--- config.mk ---
export PLATFORM = asap7
export DESIGN_NAME = slave_fifo_pkt
export DESIGN_NICKNAME = d
export VERILOG_FILES = /design/src/rtl/slave_fifo_pkg.sv /design/src/rtl/slave_fifo_ram.sv /design/src/rtl/slave_fifo_pkt.sv
export SDC_FILE = /design/constraint.sdc
export NUM_CORES = 2
export LEC_CHECK = 0
export BUFFER_PORTS_ARGS = -buffer_cell BUFx2_ASAP7_75t_R
export CAP_MARGIN = 10
export CORE_MARGIN = 1.5
export CORE_UTILIZATION = 30
export CORNER = TC
export DETAILED_ROUTE_END_ITERATION = 6
export GPL_TIMING_DRIVEN = 0
export SETUP_SLACK_MARGIN = 15.0
export SLEW_MARGIN = 10
export SYNTH_ARGS = -nofsm -noshare
export SYNTH_HDL_FRONTEND = slang
export SYNTH_SLANG_ARGS = --single-unit
export TNS_END_PERCENT = 30
--- constraint.sdc ---
# times in ps, capacitances in fF
create_clock -name clk_i -period 1320 [get_ports clk_i]
set_clock_uncertainty 5 [all_clocks]
set_input_delay 66 -clock clk_i [delete_from_list [all_inputs] [get_ports clk_i]]
set_output_delay 66 -clock clk_i [all_outputs]
set_load 5 [all_outputs]
--- src/rtl/slave_fifo_pkg.sv ---
// Shared types and helpers for the packet-mode slave FIFO.
package slave_fifo_pkg;

  localparam int unsigned DefaultPlenW = 3;

  typedef enum logic [1:0] {StIdle, StReq, StSend} slv_state_t;

  // Packet length in words: 4 << code, saturated at the buffer depth.
  function automatic int unsigned pkglen_decode(input int unsigned code, input int unsigned aw);
    int unsigned depth;
    int unsigned len;
    depth = 32'd1 << aw;
    if (code >= 30) return depth;
    len = 32'd4 << code;
    return (len > depth) ? depth : len;
  endfunction

endpackage

--- src/rtl/slave_fifo_ram.sv ---
// Storage array for the slave FIFO: one synchronous write port, one asynchronous read port.
module slave_fifo_ram #(
  parameter int unsigned DW = 32,
  parameter int unsigned AW = 6
) (
  input  logic          clk_i,
  input  logic          we_i,
  input  logic [AW-1:0] waddr_i,
  input  logic [DW-1:0] wdata_i,
  input  logic [AW-1:0] raddr_i,
  output logic [DW-1:0] rdata_o
);

  logic [DW-1:0] mem [2**AW];

  always_ff @(posedge clk_i) begin
    if (we_i) begin
      mem[waddr_i] <= wdata_i;
    end
  end

  assign rdata_o = mem[raddr_i];

endmodule

--- src/rtl/slave_fifo_pkt.sv ---
// Packet-mode slave FIFO: buffers channel words and streams one full packet per arbiter grant.
module slave_fifo_pkt
  import slave_fifo_pkg::*;
#(
  parameter int unsigned DW     = 32,
  parameter int unsigned AW     = 6,
  parameter int unsigned PLEN_W = DefaultPlenW
) (
  input  logic              clk_i,
  input  logic              rst_i,
  input  logic [DW-1:0]     chx_data_i,
  input  logic              chx_valid_i,
  output logic              chx_ready_o,
  input  logic              slvx_en_i,
  input  logic [PLEN_W-1:0] slvx_pkglen_i,
  input  logic              slvx_flush_i,
  output logic [AW:0]       slvx_margin_o,
  input  logic              a2sx_ack_i,
  output logic              slvx_req_o,
  output logic [DW-1:0]     slvx_data_o,
  output logic              slvx_valid_o,
  output logic              slvx_last_o
);

  localparam int unsigned PtrW  = AW + 1;
  localparam logic [AW:0] Depth = {1'b1, {AW{1'b0}}};
  localparam logic [AW:0] One   = {{AW{1'b0}}, 1'b1};

  slv_state_t  state_q;
  logic [AW:0] wr_ptr_q, rd_ptr_q, wr_ptr_d, rd_ptr_d;
  logic [AW:0] count_d, len_dec, len_q, beat_q, margin_q;
  logic        req_q, valid_q, last_q;
  logic        full, push, pop;
  logic [DW-1:0] rd_data;

  assign full = (wr_ptr_q[AW] != rd_ptr_q[AW]) && (wr_ptr_q[AW-1:0] == rd_ptr_q[AW-1:0]);

  assign chx_ready_o = slvx_en_i & ~full & ~slvx_flush_i & ~rst_i;
  assign push        = chx_valid_i & chx_ready_o;
  assign pop         = valid_q;

  assign wr_ptr_d = wr_ptr_q + {{AW{1'b0}}, push};
  assign rd_ptr_d = rd_ptr_q + {{AW{1'b0}}, pop};
  assign count_d  = wr_ptr_d - rd_ptr_d;
  assign len_dec  = PtrW'(pkglen_decode(32'(slvx_pkglen_i), AW));

  slave_fifo_ram #(
    .DW (DW),
    .AW (AW)
  ) u_ram (
    .clk_i   (clk_i),
    .we_i    (push),
    .waddr_i (wr_ptr_q[AW-1:0]),
    .wdata_i (chx_data_i),
    .raddr_i (rd_ptr_q[AW-1:0]),
    .rdata_o (rd_data)
  );

  // Flush shares the reset path; reset and flush both clear every register.
  always_ff @(posedge clk_i) begin
    if (rst_i || slvx_flush_i) begin
      state_q  <= StIdle;
      wr_ptr_q <= '0;
      rd_ptr_q <= '0;
      len_q    <= '0;
      beat_q   <= '0;
      margin_q <= Depth;
      req_q    <= 1'b0;
      valid_q  <= 1'b0;
      last_q   <= 1'b0;
    end else begin
      wr_ptr_q <= wr_ptr_d;
      rd_ptr_q <= rd_ptr_d;
      margin_q <= Depth - count_d;
      unique case (state_q)
        StIdle: begin
          if (slvx_en_i && (count_d >= len_dec)) begin
            state_q <= StReq;
            req_q   <= 1'b1;
            len_q   <= len_dec;
          end
        end
        StReq: begin
          if (a2sx_ack_i) begin
            state_q <= StSend;
            req_q   <= 1'b0;
            valid_q <= 1'b1;
            beat_q  <= One;
            last_q  <= (len_q == One);
          end
        end
        StSend: begin
          if (last_q) begin
            valid_q <= 1'b0;
            last_q  <= 1'b0;
            beat_q  <= '0;
            // Enough data already buffered: re-request without passing through idle.
            if (slvx_en_i && (count_d >= len_dec)) begin
              state_q <= StReq;
              req_q   <= 1'b1;
              len_q   <= len_dec;
            end else begin
              state_q <= StIdle;
            end
          end else begin
            beat_q <= beat_q + One;
            last_q <= ((beat_q + One) == len_q);
          end
        end
        default: state_q <= StIdle;
      endcase
    end
  end

  assign slvx_margin_o = margin_q;
  assign slvx_req_o    = req_q;
  assign slvx_valid_o  = valid_q;
  assign slvx_last_o   = last_q;
  assign slvx_data_o   = valid_q ? rd_data : '0;

endmodule

# After elaboration in Yosys (flattened, before gate mapping)
# Memories as Yosys holds them, arrays and structs flattened. A register that Yosys moved wholly into a read port is not among the register bits.
# Index checks and enable logic that the tools add are counted.
# op_classes
shifts,1
addsub,5
n_reduce_logical,12
mux,26
order_cmp,2
n_eq_ne,9
bitwise,7
# ops
operator,count
2-to-1 mux 7 bit,5
> comparator 32 x 7 -> 1 bit (second input constant),1
2-to-1 mux 32 bit,1
left shift 3 x 3 -> 32 bit (first input constant),1
case mux 7 bit (2 select lines),2
adder 7 x 1 -> 7 bit,2
2-to-1 mux 1 bit,10
AND reduction 3 bit,3
adder 7 x 1 -> 7 bit (second input constant),1
equality test 7 x 1 -> 1 bit (second input constant),1
equality test 7 bit,1
>= comparator 7 bit,1
subtractor 7 bit,1
subtractor 7 bit (first input constant),1
equality test 6 bit,1
2-to-1 mux 2 bit,3
2-to-1 mux 6 bit,1
!= test 2 bit (second input constant),3
case mux 2 bit (3 select lines),1
AND 1 bit,4
case mux 1 bit (2 select lines),2
AND reduction 2 bit,2
nonzero test 2 bit,2
NOT 1 bit,3
8 further kinds,9
# word_totals
reg_bits,40
inputBits,41
mem_count,1
out_inout_bits,43
mem_bits_rw,2048
elab_cells,72
# mem_list
name,words,width,rd,rd_clocked_by_memory_dff,write_ports,line,source
u_ram.mem,64,32,1,1,1,slave_fifo_ram.sv:14,logic [DW-1:0] mem [2**AW];

# Longest topological paths before layout
# depth
depth_word,14
depth_mapped,16
mapped_depth_nobuf,14

# Cells and area by module
# A second synthesis with hierarchy kept.
# unflattened
hier_cells,11010
area_unflattened_um2,1398.674
# by_module_without_submodules
mod,area_per_inst_um2,instances,cells_each,seq_area_each_um2
slave_fifo_ram,1359.818,1,10687,597.197
slave_fifo_pkt,38.856,1,323,11.081

# Worst setup path after synthesis
# Ideal clock, no wire load.
# synth_timing
path_kind,register to register
startpoint,register rd_ptr_q[1]
endpoint,register len_q[2]
period_less_slack_ps,600.3
setup_time_ps,6.8
t_required_ps,1308.2
path_stages_with_launch,16
path_buffers,2
t_arrival_ps,588.5
slack_ps,719.7
path_cell_list,DFFHQNx1 BUFx6f XOR2x2 OR4x2 OA21x2 BUFx6f NAND3x1 XNOR2x2 OA211x2 OA21x2 FAx1 AO21x1 OA21x2 AO21x1 OA22x2 AO33x2
# synth_between
elab_chain_len,14
word_cells_on_any_way,15
cone_classes,add/sub: 3; order compare: 1; eq/ne: 1; mux: 3; bitwise: 5; reduce/logical: 2
# synth_rtl
element,line,source
"start, declared",slave_fifo_pkt.sv:30,"logic [AW:0] wr_ptr_q, rd_ptr_q, wr_ptr_d, rd_ptr_d;"
"start signal, assigned",slave_fifo_pkt.sv:73,rd_ptr_q <= rd_ptr_d;
equality test 6 bit (*),slave_fifo_pkt.sv:36,assign full = (wr_ptr_q[AW] != rd_ptr_q[AW]) && (wr_ptr_q[AW-1:0] == rd_ptr_q[AW-1:0]);
logical AND 1 bit (*),slave_fifo_pkt.sv:36,
NOT 1 bit (*),slave_fifo_pkt.sv:38,assign chx_ready_o = slvx_en_i & ~full & ~slvx_flush_i & ~rst_i;
AND 1 bit (*) (3 in a row),slave_fifo_pkt.sv:38,
named net chx_ready_o,slave_fifo_pkt.sv:13,"output logic chx_ready_o,"
AND 1 bit (*),slave_fifo_pkt.sv:39,assign push = chx_valid_i & chx_ready_o;
adder 7 x 1 -> 7 bit (*),slave_fifo_pkt.sv:42,"assign wr_ptr_d = wr_ptr_q + {{AW{1'b0}}, push};"
named net wr_ptr_d[2],slave_fifo_pkt.sv:30,
subtractor 7 bit (*),slave_fifo_pkt.sv:44,assign count_d = wr_ptr_d - rd_ptr_d;
>= comparator 7 bit (*),"slave_fifo_pkt.sv:77, slave_fifo_pkt.sv:98",
logical AND 1 bit (*),"slave_fifo_pkt.sv:77, slave_fifo_pkt.sv:98",
2-to-1 mux 7 bit (*),--,
2-to-1 mux 7 bit,--,
case mux 7 bit (2 select lines) (*),--,
"end signal, assigned",slave_fifo_pkt.sv:80,len_q <= len_dec;
"end signal, assigned",slave_fifo_pkt.sv:101,len_q <= len_dec;
"end, declared",slave_fifo_pkt.sv:31,"logic [AW:0] count_d, len_dec, len_q, beat_q, margin_q;"
# Mark *: on every way through the listed nets, which the timed path passes. The rest lies on a longest branch. The select of a mux whose other input is x is not followed.
# A chain may end at the register's enable or synchronous reset.

==> impl_metrics.env <==
export IMPL_portBuffers=51
export IMPL_grtUsagem4_pct=16.7
export IMPL_dp_hpwl_mm=56.0
export IMPL_arrival_ps=845
export IMPL_io_pins=84
export IMPL_hold_class="in -> reg"
export IMPL_via_per_inst=10.6
export IMPL_setup_viol=0
export IMPL_slew_viol_final=0
export IMPL_cts_buffer_depth=4
export IMPL_grt_pass1_vias=94300
export IMPL_synth_top_area_share_pct=43.0
export IMPL_clkTransAtPathRegs_ps=18
export IMPL_grt_overflow=0
export IMPL_cts_buffers=115
export IMPL_vdd_drop_max_mv=1.57
export IMPL_worstPathMaxFanout=10
export IMPL_grt_util_all_layers_pct=18.1
export IMPL_p_total_mw=3.84
export IMPL_drive_gt1_share_pct=26.7
export IMPL_initial_core_util_pct=30.2
export IMPL_area_delta_synth_final_pct=6.91
export IMPL_synth_most_common_cell="AO21x1"
export IMPL_antenna_cells=0
export IMPL_die_area_sq_um=5140
export IMPL_drc=0
export IMPL_wire_per_inst_um=6.56
export IMPL_syn_cell_area_sq_um=1420
export IMPL_yosys_warnings=1
export IMPL_detail_route_antenna_nets=0
export IMPL_utilization_pct=32.3
export IMPL_routed_wl_mm=82.2
export IMPL_nets=11700
export IMPL_p_per_area_nw_per_um2=2540
export IMPL_first_pass_iters=7
export IMPL_grt_max_degree=25
export IMPL_tightestPinTransition_ps=277
export IMPL_grt_util_m3_pct=30.5
export IMPL_status="complete, no violations"
export IMPL_ys_seq_area_share_pct=43.0
export IMPL_whs_ps=23.0
export IMPL_leakage_nw=1630
export IMPL_grt_busiest_layer="M2"
export IMPL_timing_fmax_ghz=1.09
export IMPL_num_rows=253
export IMPL_cts_sinks=2086
export IMPL_rsz0062_at_grt="false"
export IMPL_syn_area_per_cell_sq_um=0.124
export IMPL_synthArstFlopShare_pct=0
export IMPL_synth_area_leaders="DFFHQNx1 43%, AO21x1 19%, NOR2x1 11%"
export IMPL_core_area_sq_um=4690
export IMPL_cp_required_ps=1249
export IMPL_slew_headroom_pct=13.5
export IMPL_die_h_um=71.7
export IMPL_die_w_um=71.7
export IMPL_ys_top_cells_by_count="3,078 x AO21x1, 2,086 x DFFHQNx1, 1,826 x NOR2x1, 1,135 x BUFx2, 730 x AND2x2"
export IMPL_worstSetupStartpointType="flop"
export IMPL_post_cts_resized=0
export IMPL_cts_htree_levels=3
export IMPL_hold_viol_final=0
export IMPL_place_area_sq_um=1440
export IMPL_syn_inst=11400
export IMPL_grtUsagem2_pct=33.0
export IMPL_num_vias=132000
export IMPL_ys_types=39
export IMPL_end_kind="primary output"
export IMPL_synth_largest_area_cell="DFFHQNx1"
export IMPL_maxCapViolations=0
export IMPL_finish_instance_area_sq_um=1510
export IMPL_clock_latency_ps=132
export IMPL_grt_pass1_wl_mm=98.4
export IMPL_fin_tns_setup_ps=0
export IMPL_clockRootBuffer="BUFx16f"
export IMPL_synth_seq_cells=2086
export IMPL_globalplace_congestion=0.801
export IMPL_cts_tree="done"
export IMPL_crit_type="reg -> out"
export IMPL_period_needed_ps=916
export IMPL_synth_nets=11500
export IMPL_min_period_over_period_pct=69.4
export IMPL_nFillCells=21700
export IMPL_synth_ff_type="DFFHQNx1"
export IMPL_drtIter0Drc=4206
critical path: stages, from the launching register on:
cell	delay, ps
DFFHQNx1	54
BUFx6f	26
BUFx2	52
BUFx2	69
BUFx2	71
BUFx2	74
BUFx2	74
AO21x1	34
AND3x1	37
OR3x1	43
AND3x1	32
AOI211x1	26
BUFx2	47
per-stage QoR:
stage	cells	setup WS (ps)
floorplan	11400	720
global placement	12200	609
detailed placement	12200	603
CTS	12500	445
global route	12500	438
finish	12500	404
path summary, 6_finish.rpt:
check	start	to	slack [ps]	cells after the start
setup reg to reg	wr_ptr_q[2]	len_q[4]	613	13
setup / recovery	rd_ptr_q[1]	slvx_data_o[26]	404	12
hold / removal	chx_data_i[22]	u_ram.mem[5][22]	23	3
hold reg to reg	u_ram.mem[23][13]	u_ram.mem[23][13]	47	1
per-layer routing:
metal,part of all wire [%],wire length [um]
M5,9.9,8130
M7,0.029,24
M4,23,19200
M6,1.1,929
M2,26,21700
M3,39,32100
cells in the final DEF (no fill, tap or decap), drive strengths merged, types with 166 or more instances in the layout:
master and count:
AO21 3079, DFFHQN 2086, NOR2 1826, BUF 1471, AND2 730, NAND2 587
OA211 509, INV 478, OA21 308, OR3 263, AND3 166
cell families after synthesis:
| group | share of synthesized area [%] |
|---|---|
| XOR/XNOR | 0.397 |
| flip-flops | 43.0 |
| AND/OR/NAND/NOR | 22.6 |
| buffers and inverters | 7.31 |
| AO/OA/AOI/OAI | 26.7 |
| adder cells (fa/ha/maj) | 0.0288 |
layout make-up:
| type | count | area, sq um | area share [%] |
|---|---|---|---|
| Sequential cell | 2086 | 608 | 40.2 |
| Inverter | 456 | 19.9 | 1.32 |
| Clock inverter | 26 | 3.31 | 0.219 |
| Buffer | 1142 | 83.5 | 5.52 |
| Multi-Input combinational cell | 7723 | 704 | 46.5 |
| Clock buffer | 185 | 61.8 | 4.08 |
| Tap cell | 761 | 22.2 | 1.47 |
| Timing Repair Buffer | 144 | 10.5 | 0.694 |
state kept, by name, summed over array words and instances, names as in the netlist:
signal and count:
slvx_last_o 1, len_q 5, slvx_valid_o 1, rd_ptr_q 7, slvx_margin_o 7, u_ram.mem 2048
beat_q 7, wr_ptr_q 7, state_q 2, slvx_req_o 1
report_power, final:
part	leakage, nW	internal, mW	switching [mW]
logic	1090	0.0563	0.104
registers	443	1.88	0.00857
clock network	102	1.05	0.746
total	1630	2.98	0.858
repair_timing:
item	4_1_cts	5_1_grt
hold buffers	93	0
setup buffers	0	0
setup endpoints to repair	0	0
hold endpoints to repair	146	0
Power figures use the tool's default switching activity.
